<file path="config.mk">
export PLATFORM = asap7
export DESIGN_NAME = stage_chain_sequencer
export DESIGN_NICKNAME = d
export VERILOG_FILES = /design/src/rtl/stage_chain_sequencer_pkg.sv /design/src/rtl/mod31.sv /design/src/rtl/mod32.sv /design/src/rtl/stage_chain_sequencer_stage_pair_unit.sv /design/src/rtl/stage_chain_sequencer.sv
export SDC_FILE = /design/constraint.sdc
export NUM_CORES = 1
export LEC_CHECK = 0
export BUFFER_PORTS_ARGS = -buffer_cell BUFx2_ASAP7_75t_R
export CAP_MARGIN = 20
export CORE_AREA = 1 1 15.9 16.1
export CORNER = WC
export DETAILED_ROUTE_END_ITERATION = 12
export DIE_AREA = 0 0 16.9 17.1
export PLACE_DENSITY = 0.9
export SYNTH_ARGS = -nofsm -noshare
export SYNTH_HDL_FRONTEND = slang
export SYNTH_SLANG_ARGS = --single-unit
export TNS_END_PERCENT = 20
</file>
<file path="constraint.sdc">
# times in ps, capacitances in fF
create_clock -name clk -period 6230 [get_ports clk]
set_input_delay 934.5 -clock clk [delete_from_list [all_inputs] [get_ports clk]]
set_output_delay 934.5 -clock clk [all_outputs]
set_load 0.5 [all_outputs]
</file>
<file path="src/rtl/stage_chain_sequencer_pkg.sv">
// Shared constants for the stage chain sequencer: FSM encoding, stage kinds
// and the width of the stage index counter.
package stage_seq_pkg;

  localparam int IDX_W = 5;

  localparam logic [1:0] ST_IDLE = 2'b00;
  localparam logic [1:0] ST_RUN  = 2'b01;
  localparam logic [1:0] ST_DONE = 2'b10;

  localparam logic KIND_M31 = 1'b0;
  localparam logic KIND_M32 = 1'b1;

endpackage

</file>
<file path="src/rtl/mod31.sv">
// Even chain stage. While the run flag is set it rotates the operand left by
// five and adds 31; the flag survives only if the operand is not a multiple
// of 31. With the flag clear the operand passes through untouched.
module mod31 #(
  parameter int WIDTH = 32
) (
  input  logic [WIDTH-1:0] num,
  input  logic             rin,
  output logic [WIDTH-1:0] num_o,
  output logic             rout
);

  logic [WIDTH-1:0] w_rot;
  logic [WIDTH-1:0] w_res;

  assign w_rot = {num[WIDTH-6:0], num[WIDTH-1:WIDTH-5]};
  assign w_res = num % WIDTH'(31);

  assign num_o = rin ? (w_rot + WIDTH'(31)) : num;
  assign rout  = rin && (w_res != '0);

endmodule

</file>
<file path="src/rtl/mod32.sv">
// Odd chain stage. While the run flag is set it folds the operand with a
// 7-bit right shift of itself and adds 32; the flag survives only if the
// operand is not a multiple of 32. With the flag clear it passes through.
module mod32 #(
  parameter int WIDTH = 32
) (
  input  logic [WIDTH-1:0] num,
  input  logic             rin,
  output logic [WIDTH-1:0] num_o,
  output logic             rout
);

  logic [WIDTH-1:0] w_mix;

  assign w_mix = num ^ (num >> 7);

  assign num_o = rin ? (w_mix + WIDTH'(32)) : num;
  assign rout  = rin && (num[4:0] != 5'd0);

endmodule

</file>
<file path="src/rtl/stage_chain_sequencer_stage_pair_unit.sv">
// One mod31 and one mod32 evaluated side by side on the same operand; the
// stage kind picks which result goes back to the accumulator. Combinational.
module stage_pair_unit
  import stage_seq_pkg::*;
#(
  parameter int WIDTH = 32
) (
  input  logic [WIDTH-1:0] num,
  input  logic             rin,
  input  logic             kind,
  output logic [WIDTH-1:0] num_o,
  output logic             rout
);

  logic [WIDTH-1:0] w_m31_num;
  logic [WIDTH-1:0] w_m32_num;
  logic             w_m31_rout;
  logic             w_m32_rout;

  mod31 #(.WIDTH(WIDTH)) u_mod31 (
    .num   (num),
    .rin   (rin),
    .num_o (w_m31_num),
    .rout  (w_m31_rout)
  );

  mod32 #(.WIDTH(WIDTH)) u_mod32 (
    .num   (num),
    .rin   (rin),
    .num_o (w_m32_num),
    .rout  (w_m32_rout)
  );

  assign num_o = (kind == KIND_M32) ? w_m32_num  : w_m31_num;
  assign rout  = (kind == KIND_M32) ? w_m32_rout : w_m31_rout;

endmodule

</file>
<file path="src/rtl/stage_chain_sequencer.sv">
// Time-multiplexed replacement for the unrolled mod31/mod32 chain: one
// operand is accepted, stepped through STAGES alternating stage evaluations
// (one per cycle) and then held on the output until the consumer takes it.
module stage_chain_sequencer
  import stage_seq_pkg::*;
#(
  parameter int WIDTH      = 32,
  parameter int STAGES     = 18,
  parameter int EARLY_EXIT = 0
) (
  input  logic             clk,
  input  logic             rst_n,
  input  logic             in_valid,
  output logic             in_ready,
  input  logic [WIDTH-1:0] in_num,
  output logic             out_valid,
  input  logic             out_ready,
  output logic [WIDTH-1:0] out_num,
  output logic             out_flag,
  output logic [IDX_W-1:0] out_stages,
  output logic             busy
);

  localparam logic [IDX_W-1:0] LAST_IDX = IDX_W'(STAGES - 1);
  localparam logic             EE_EN    = (EARLY_EXIT != 0);

  logic [1:0]       r_state;
  logic [WIDTH-1:0] r_acc;
  logic             r_flag;
  logic [IDX_W-1:0] r_idx;

  logic [WIDTH-1:0] w_num_o;
  logic             w_rout;
  logic             w_last;

  // Even index runs mod31, odd index runs mod32.
  stage_pair_unit #(.WIDTH(WIDTH)) u_stage (
    .num   (r_acc),
    .rin   (r_flag),
    .kind  (r_idx[0]),
    .num_o (w_num_o),
    .rout  (w_rout)
  );

  // The current stage ends the sequence on the final index, or early when
  // early exit is enabled and the run flag has just dropped.
  assign w_last = (r_idx == LAST_IDX) || (EE_EN && !w_rout);

  // FSM plus operand/flag/index registers; reset discards any in-flight work.
  always_ff @(posedge clk or negedge rst_n) begin
    if (!rst_n) begin
      r_state <= ST_IDLE;
      r_acc   <= '0;
      r_flag  <= 1'b0;
      r_idx   <= '0;
    end else begin
      case (r_state)
        ST_IDLE: begin
          if (in_valid) begin
            r_acc   <= in_num;
            r_flag  <= 1'b1;
            r_idx   <= '0;
            r_state <= ST_RUN;
          end
        end
        ST_RUN: begin
          r_acc  <= w_num_o;
          r_flag <= w_rout;
          r_idx  <= r_idx + IDX_W'(1);
          if (w_last) begin
            r_state <= ST_DONE;
          end
        end
        ST_DONE: begin
          if (out_ready) begin
            r_state <= ST_IDLE;
          end
        end
        default: r_state <= ST_IDLE;
      endcase
    end
  end

  assign in_ready   = (r_state == ST_IDLE);
  assign out_valid  = (r_state == ST_DONE);
  assign busy       = (r_state != ST_IDLE);
  assign out_num    = r_acc;
  assign out_flag   = r_flag;
  assign out_stages = r_idx;

endmodule

</file>
==> impl_metrics.py, run 1 <==
metrics = {
    "min_path": {
        "hold_class": "register to register",
    },
    "layout": {
        "fillers": 1137,
        "antenna_cells": 0,
        "final_layout_size_suffix_gt1_frac": 0.3728,
        "nets": 1191,
        "syn2layout_area_growth_pct": 4.747,
    },
    "die": {
        "die_y_um": 17.10,
        "dieArea_um2": 289.0,
        "core_area_um2": 220.5,
        "io_pins": 77,
        "start_util": 0.5821,
        "rows": 55,
        "die_w_um": 16.90,
    },
    "critical_path": {
        "rrSetupSlack_ps": 2968,
        "path_class": "register to register",
        "timing.critical_path.slowest_cell_delay_ps": 172,
        "arrival_ps": 3317,
        "critPathSlowestCell": "DFFASRHQNx1",
        "startpoint_type": "register",
        "cp_data_required_time_ps": 6285,
        "path_max_fanout": 15,
        "worst_setup_path_end_kind": "register",
    },
    "global_route": {
        "gr-total-overflow": 0,
        "grt_use_total": 0.1155,
        "grt_pass1_wl_mm": 4.598,
        "grt_max_degree": 35,
        "first_global_vias": 9703,
    },
    "drt": {
        "vias": 10950,
        "viasPerCell": 8.648,
        "wl_mm": 2.832,
        "wl_per_cell_um": 2.237,
        "first_pass_iters": 4,
        "drcViolationCount": 0,
        "first_iter_violations": 339,
        "ant_nets": 0,
    },
    "flow_run": {
        "drv_cap": 0,
    },
    "yosys": {
        "syn_area_per_cell_um2": 0.1168,
        "netlist_instances": 1099,
        "yosysSeqAreaShare": 0.1181,
        "synth-main-ff-cell": "DFFASRHQNx1",
        "ys_ff_latch": 40,
        "async_reset_ff_frac": 1.000,
        "synth_warnings": 1,
        "syn_area_um2": 128.4,
        "synthDistinctLibCells": 45,
    },
    "timing": {
        "slew_headroom": 0.3306,
        "max_freq_ghz": 0.3065,
        "finalMaxSlewViolations": 0,
        "min_period_ps": 3262,
        "max_slew.worst_pin.slew_ps": 214.2,
        "setup_tns_ps": 0,
        "hold_viol": 0,
        "skew_ps": 5.805,
        "rsz0062_at_grt": "no",
        "min_period_over_period": 0.5237,
        "finalSetupViolCount": 0,
    },
    "cts": {
        "cts_buffers": 5,
        "path_clk_slew_ps": 39,
        "cts_num_sinks": 40,
        "cts_tree": "done",
        "cts.path.max_buffers": 2,
        "clkLatencyLatePin_ps": 83,
        "h-tree-depth": 2,
        "hold_buffers": 0,
        "postCtsSetupRepairBufs": 0,
        "ctsResizeCount": 0,
        "root_buffer": "BUFx4",
    },
    "placed_design": {
        "place.gp.congestion": 0.5964,
        "port-buffer-count": 76,
        "dp_hpwl_mm": 2.231,
    },
    "outcome": {
        "status": "finished, final reports clean",
    },
}
==> per-layer routing <==
metal  wire length [um]  track usage
M2                  911       0.2731
M3                 1492       0.2506
M4                  366      0.01392
M5                   61      0.01778
M6                    0            0
M7                    0            0
==> cell families after synthesis <==
kind of cell	after synthesis	share of synthesized area
AOI/OAI and AO/OA	429	0.3993
and+or+nand+nor	410	0.3036
buffers and inverters	127	0.06303
xor gates and xnor gates	91	0.1146
DFF	40	0.1181
adders and majority gates	1	0.001022
other	1	0.0003407
==> area by class of cell <==
cell class | instances | area (um^2) | area share
inverter | 57 | 2.508 | 0.01865
clock buffer | 7 | 0.8602 | 0.006397
multi-input combinational | 931 | 105.1 | 0.7814
tie | 40 | 1.750 | 0.01301
tap | 110 | 3.208 | 0.02385
clock inverter | 1 | 0.07290 | 0.0005421
timing repair buffer | 80 | 5.832 | 0.04337
sequential | 40 | 15.16 | 0.1128
==> cells in the final DEF, fill, tap and decap left out, types with 41 or more instances in the layout <==
cell,n
AOI21x1,41
NAND2x1,70
OR3x1,64
AND2x2,75
AND3x1,67
AO21x1,134
OA211x2,51
XNOR2x2,45
OAI21x1,42
INVx1,56
BUFx2,80
OA21x2,60
==> path summary, 6_finish.rpt <==
check | end | depth (start not counted) | start
min reg2reg | out_stages[2] | 1 | out_stages[2]
max reg2reg | out_flag | 50 | out_num[27]
min | out_stages[2] | 1 | out_stages[2]
min in group asynchronous | r_state[1] | 1 | rst_n
max | out_flag | 50 | out_num[27]
max in group asynchronous | out_num[15] | 2 | rst_n
==> registers in the layout, summed over array words and instances, names as in the netlist <==
signal and count:
out_num 32, out_stages 5, r_state 2, out_flag 1
==> worst max-delay path: cells and delay by family, from the launching register on <==
kind	cells	cell delay (ps)
AND/OR/NAND/NOR	25	1598
XOR/XNOR	3	164
flip-flops	1	172
AO/OA/AOI/OAI	22	1284
==> Yosys cell counts, types with 26 or more instances <==
cell type,count,area [um^2]
INVx1,57,2.493
DFFASRHQNx1,40,15.16
OAI21x1,42,4.899
AND2x2,75,6.561
XNOR2x2,45,7.217
AND3x1,67,5.861
OR3x1,64,5.599
OA21x2,60,6.124
OA211x2,51,5.949
OR2x2,26,2.274
NOR2x1,29,2.537
AO21x1,134,11.72
NAND2x1,70,6.124
AOI21x1,41,4.782
XOR2x2,38,6.094
BUFx2,58,4.228
==> through the flow <==
stage | setup WS, ps | util | instance area (um^2) | std cells | hold WS, ps
final | 2968 | 0.6098 | 134.5 | 1266 | 104.5
after global routing | 2894 | 0.6098 | 134.5 | 1266 | 107.3
after CTS | 2999 | 0.6098 | 134.5 | 1266 | 103.4
after detailed placement | 3006 | 0.6056 | 133.5 | 1258 | 103.9
after global placement | 3066 | 0.6056 | 133.5 | 1258 | 97.90
after floorplan | 3269 | - | 130.1 | 1138 | 92.18
Power of run 1 is left out: the tool's default activity adds up to more than one toggle a clock period on the data nets, which glitch-free logic cannot reach.
==> run 2: changes to the inputs <==
--- a/config.mk
+++ b/config.mk
@@ -7,10 +7,10 @@
 export LEC_CHECK = 0
 export BUFFER_PORTS_ARGS = -buffer_cell BUFx2_ASAP7_75t_R
 export CAP_MARGIN = 20
-export CORE_AREA = 1 1 15.9 16.1
+export CORE_AREA = 1 1 16.3 16.5
 export CORNER = WC
 export DETAILED_ROUTE_END_ITERATION = 12
-export DIE_AREA = 0 0 16.9 17.1
+export DIE_AREA = 0 0 17.3 17.5
 export PLACE_DENSITY = 0.9
 export SYNTH_ARGS = -nofsm -noshare
 export SYNTH_HDL_FRONTEND = slang
==> constraint.sdc (replaced) <==
# times in ps, capacitances in fF
create_clock -name clk -period 2770 [get_ports clk]
set_input_delay 415.5 -clock clk [delete_from_list [all_inputs] [get_ports clk]]
set_output_delay 415.5 -clock clk [all_outputs]
set_load 0.5 [all_outputs]
==> run 2 against run 1 <==
The run now ends with setup timing unresolved. Wire length rose by 18%. Flip-flop and latch count did not move. Utilization increased by 6.5 points. Register-to-register slack got worse by 3100 ps. Die area rose by 4.8%. Sequential share of layout area is 1.7 points lower. Clock-buffer cell count down 1. Critical endpoint unchanged.
==> impl_metrics.py, run 2 (synthesized netlist as in run 1, its figures left out) <==
metrics = {
    "outcome": {
        "status": "finished with violations",
        "violations": "setup timing",
    },
    "cts": {
        "hold_buffers": 0,
        "h-tree-depth": 2,
        "path_clk_slew_ps": 42,
        "root_buffer": "BUFx4",
        "cts.path.max_buffers": 2,
        "cts_buffers": 5,
        "cts_tree": "done",
        "cts_num_sinks": 40,
        "clkLatencyLatePin_ps": 85,
    },
    "timing": {
        "hold_ws_ps": 101.9,
        "max_slew.worst_pin.slew_ps": 269.1,
        "min_period_ps": 2882,
        "slew_headroom": 0.1591,
        "min_period_over_period": 1.040,
        "skew_ps": 6.538,
        "hold_viol": 0,
        "finalMaxSlewViolations": 0,
        "rsz0062_at_grt": "yes",
        "finalSetupViolCount": 1,
        "max_freq_ghz": 0.3470,
        "fin_ws_ps": -112.2,
    },
    "critical_path": {
        "path_max_fanout": 8,
        "startpoint_type": "register",
        "reg2reg_depth": 52,
        "cp_data_required_time_ps": 2834,
        "timing.critical_path.slowest_cell_delay_ps": 125,
        "crit_top_cell": "OR4x1",
        "arrival_ps": 2946,
        "worst_setup_path_end_kind": "register",
        "path_class": "register to register",
        "critPathSlowestCell": "DFFASRHQNx1",
    },
    "placed_design": {
        "port-buffer-count": 76,
        "dp_hpwl_mm": 2.572,
        "dpl_cell_area_um2": 153.4,
        "place.gp.congestion": 0.5827,
    },
    "drt": {
        "ant_nets": 0,
        "wl_mm": 3.345,
        "drcViolationCount": 0,
        "m2Wirelength_um": 998,
        "routed-wl-m3_mm": 1.850,
        "first_pass_iters": 6,
        "vias": 12460,
        "wl_m4_um": 424,
        "viasPerCell": 8.021,
        "wl_per_cell_um": 2.153,
        "first_iter_violations": 209,
    },
    "flow_run": {
        "drv_cap": 0,
    },
    "die": {
        "io_pins": 77,
        "dieArea_um2": 302.8,
        "start_util": 0.5478,
        "die_w_um": 17.30,
        "core_area_um2": 234.4,
        "rows": 57,
        "die_y_um": 17.50,
    },
    "global_route": {
        "grt_max_degree": 37,
        "first_global_vias": 11470,
        "gr-total-overflow": 0,
        "grt_use_total": 0.1288,
        "grt_pass1_wl_mm": 5.299,
    },
    "layout": {
        "nets": 1475,
        "final_layout_size_suffix_gt1_frac": 0.5111,
        "largest_reg_flops": 32,
        "design_area_um2": 158.1,
        "final_common_cell": "BUFx2",
        "fillers": 1015,
        "final_cell_mix": "294 x BUFx2, 126 x AO21x1, 70 x AND2x2, 65 x NAND2x1",
        "syn2layout_area_growth_pct": 23.18,
        "antenna_cells": 0,
    },
    "min_path": {
        "holdPathStages": 1,
        "hold_class": "register to register",
    },
}
[run 2: final cells by class]
class | count | area (um^2) | share of cell area
Clock buffer | 6 | 0.7144 | 0.004518
Clock inverter | 2 | 0.1604 | 0.001014
Inverter | 57 | 2.508 | 0.01586
Multi-Input combinational cell | 931 | 106.4 | 0.6731
Sequential cell | 40 | 15.16 | 0.09589
Tap cell | 114 | 3.324 | 0.02102
Tie cell | 40 | 1.750 | 0.01106
Timing Repair Buffer | 364 | 28.08 | 0.1776
[run 2: path summary, 6_finish.rpt]
path                                    start             to  slack, ps
worst max register to register    out_num[31]       out_flag       -112
worst min register to register  out_stages[2]  out_stages[2]        102
worst max-delay path              out_num[31]       out_flag       -112
max in group asynchronous               rst_n     out_num[8]       2284
min in group asynchronous               rst_n       out_flag        316
worst min-delay path            out_stages[2]  out_stages[2]        102
[run 2: stage by stage]
step | worst slack [ps] | std cells | util | setup TNS (ps)
3_3_place_gp | -97.87 | 1514 | 0.6544 | -97.87
5_1_grt | -162.7 | 1554 | 0.6748 | -162.7
6_report | -112.2 | 1554 | 0.6748 | -112.2
4_1_cts | -70.68 | 1543 | 0.6702 | -70.68
2_1_floorplan | -177.6 | 1138 | - | -177.6
3_5_place_dp | -150.7 | 1514 | 0.6544 | -150.7
[run 2: worst max-delay path: cells and delay by family, from the launching register on]
| kind | cells | cell delay [ps] |
|---|---|---|
| AO/OA/AOI/OAI | 28 | 1353 |
| AND/OR/NAND/NOR | 20 | 1165 |
| XOR/XNOR | 2 | 127 |
| flip-flops | 1 | 125 |
| buffers and inverters | 2 | 80 |
[run 2: metal layers]
layer | track usage | share of wire | up-vias
M1 | - | - | 4670
M2 | 0.2713 | 0.30 | 6667
M3 | 0.3069 | 0.55 | 1029
M4 | 0.01719 | 0.13 | 94
M5 | 0.01888 | 0.021 | 4
M6 | 0 | 0.00060 | 0
M7 | 0 | 0 | -
[run 2: what timing repair did]
item / in CTS / in global routing
cloned: 0 / 0
gates resized for setup: 35 / 6
hold endpoints to repair: 0 / 0
endpoints found under the setup margin: 1 / 1
setup buffers: 21 / 11
pin swaps: 67 / 39
Power of run 2 is left out for the same reason.
==> run 3: changes to the inputs <==
--- a/config.mk
+++ b/config.mk
@@ -7,11 +7,14 @@
 export LEC_CHECK = 0
 export BUFFER_PORTS_ARGS = -buffer_cell BUFx2_ASAP7_75t_R
 export CAP_MARGIN = 20
-export CORE_AREA = 1 1 16.3 16.5
+export CELL_PAD_IN_SITES_DETAIL_PLACEMENT = 2
+export CELL_PAD_IN_SITES_GLOBAL_PLACEMENT = 2
+export CORE_AREA = 1 1 20 20.2
 export CORNER = WC
 export DETAILED_ROUTE_END_ITERATION = 12
-export DIE_AREA = 0 0 17.3 17.5
+export DIE_AREA = 0 0 21 21.2
 export PLACE_DENSITY = 0.9
+export SETUP_SLACK_MARGIN = 2.0
 export SYNTH_ARGS = -nofsm -noshare
 export SYNTH_HDL_FRONTEND = slang
 export SYNTH_SLANG_ARGS = --single-unit
==> run 3 against run 2 <==
The run still ends with setup timing unresolved. Sequential share of layout area fell by 0.066 points. Critical path depth did not move. Clock skew fell by 0.51 ps. Worst setup slack got worse by 58 ps.
==> impl_metrics.py, run 3 (synthesized netlist as in run 1, its figures left out) <==
metrics = {
    "layout": {
        "final_layout_size_suffix_gt1_frac": 0.5149,
        "largest_reg_flops": 32,
        "seq_area_um2": 15.16,
        "syn2layout_area_growth_pct": 24.03,
        "multiInputGateArea_um2": 106.6,
        "fillers": 2407,
        "antenna_cells": 0,
        "final_common_cell": "BUFx2",
        "nets": 1478,
        "final_cell_mix": "301 x BUFx2, 125 x AO21x1, 70 x AND2x2, 67 x NAND2x1",
    },
    "cts": {
        "cts_num_sinks": 40,
        "cts.path.max_buffers": 2,
        "path_clk_slew_ps": 38,
        "h-tree-depth": 2,
        "cts_tree": "done",
        "root_buffer": "BUFx4",
        "cts_buffers": 5,
        "clkLatencyLatePin_ps": 84,
    },
    "min_path": {
        "hp-start": "out_stages[2]",
        "hold_class": "register to register",
    },
    "critical_path": {
        "reg2reg_depth": 52,
        "rrSetupSlack_ps": -170,
        "r2r-end": "out_flag",
        "startpoint_type": "register",
        "path_class": "register to register",
        "critPathSlowestCell": "DFFASRHQNx1",
        "cp_data_required_time_ps": 2827,
        "critPathCapture": "out_flag",
        "timing.critical_path.slowest_cell_delay_ps": 126,
        "arrival_ps": 2997,
        "cp-startpoint": "out_num[26]",
        "r2r-start": "out_num[26]",
        "worst_setup_path_end_kind": "register",
        "path_max_fanout": 8,
    },
    "timing": {
        "skew_ps": 6.031,
        "rsz0062_at_grt": "yes",
        "finalSetupViolCount": 1,
        "hold_viol": 0,
        "min_period_ps": 2940,
        "slew_headroom": 0.2983,
        "max_slew.worst_pin.slew_ps": 224.5,
        "finalMaxSlewViolations": 0,
        "fin_ws_ps": -169.9,
        "hold_ws_ps": 106.4,
        "min_period_over_period": 1.061,
        "max_freq_ghz": 0.3401,
    },
    "global_route": {
        "grt_max_degree": 35,
        "gr-total-overflow": 0,
        "first_global_vias": 12400,
        "grt_use_total": 0.1186,
        "grt_pass1_wl_mm": 6.849,
    },
    "die": {
        "rows": 70,
        "start_util": 0.3584,
        "dieArea_um2": 445.2,
        "core_area_um2": 358.2,
        "io_pins": 77,
        "die_w_um": 21,
        "die_y_um": 21.20,
    },
    "flow_run": {
        "drv_cap": 0,
    },
    "drt": {
        "first_pass_iters": 4,
        "vias": 12640,
        "drcViolationCount": 0,
        "ant_nets": 0,
        "wl_mm": 4.513,
        "wl_per_cell_um": 2.851,
        "first_iter_violations": 342,
        "viasPerCell": 7.986,
    },
    "outcome": {
        "status": "finished with violations",
        "violations": "setup timing",
    },
    "placed_design": {
        "dp_hpwl_mm": 3.537,
        "place.gp.congestion": 0.5766,
        "port-buffer-count": 76,
    },
}
run 3: repair_timing:
| item | 4_1_cts | 5_1_grt |
|---|---|---|
| cloned | 0 | 0 |
| hold buffers | 0 | 0 |
| pin swaps | 57 | 70 |
| resized for setup | 17 | 24 |
| setup buffers | 26 | 11 |
| endpoints found under the setup margin | 1 | 1 |
run 3: per-layer routing:
layer  part of all wire  global-route usage  routed length [um]
M7                    0                   0                   0
M6                    0                   0                   0
M5                0.018             0.01605                  80
M4                0.072             0.01254                 323
M3                 0.57              0.2868                2571
M2                 0.34              0.2479                1538
run 3: worst max-delay path, delay by kind of cell, from the launching register on:
kind            cells  cell delay, ps
compound gates     26            1283
buf+inv             3             125
simple gates       20            1204
flops               1             126
xor+xnor            3             161
run 3: how the worst min path moves through the flow:
stage                          endpoint  slack, ps  depth (start not counted)
after floorplan           out_stages[2]         92                          1
after global placement    out_stages[2]         96                          1
after detailed placement  out_stages[2]        104                          1
after CTS                 out_stages[2]        104                          1
after global routing      out_stages[2]        111                          1
final                     out_stages[2]        106                          1
run 3: cell type report:
| class | instances | area share |
|---|---|---|
| repair buffers | 367 | 0.1779 |
| flip-flops and latches | 40 | 0.09523 |
| inverters | 57 | 0.01575 |
| tie cells | 40 | 0.01099 |
| multi-input cells | 931 | 0.6693 |
| well taps | 140 | 0.02564 |
| clock buffers | 8 | 0.005219 |
run 3: metrics by stage:
stage	setup slack, ps	setup TNS [ps]	utilization	cell area, um^2	instances
2_1_floorplan	-177.6	-177.6	-	130.4	1138
3_3_place_gp	-90.46	-90.46	0.4297	153.9	1538
3_5_place_dp	-195.1	-195.1	0.4297	153.9	1538
4_1_cts	-135.4	-135.4	0.4392	157.3	1572
5_1_grt	-221.5	-221.5	0.4445	159.2	1583
6_report	-169.9	-169.9	0.4445	159.2	1583
Power of run 3 is left out for the same reason.
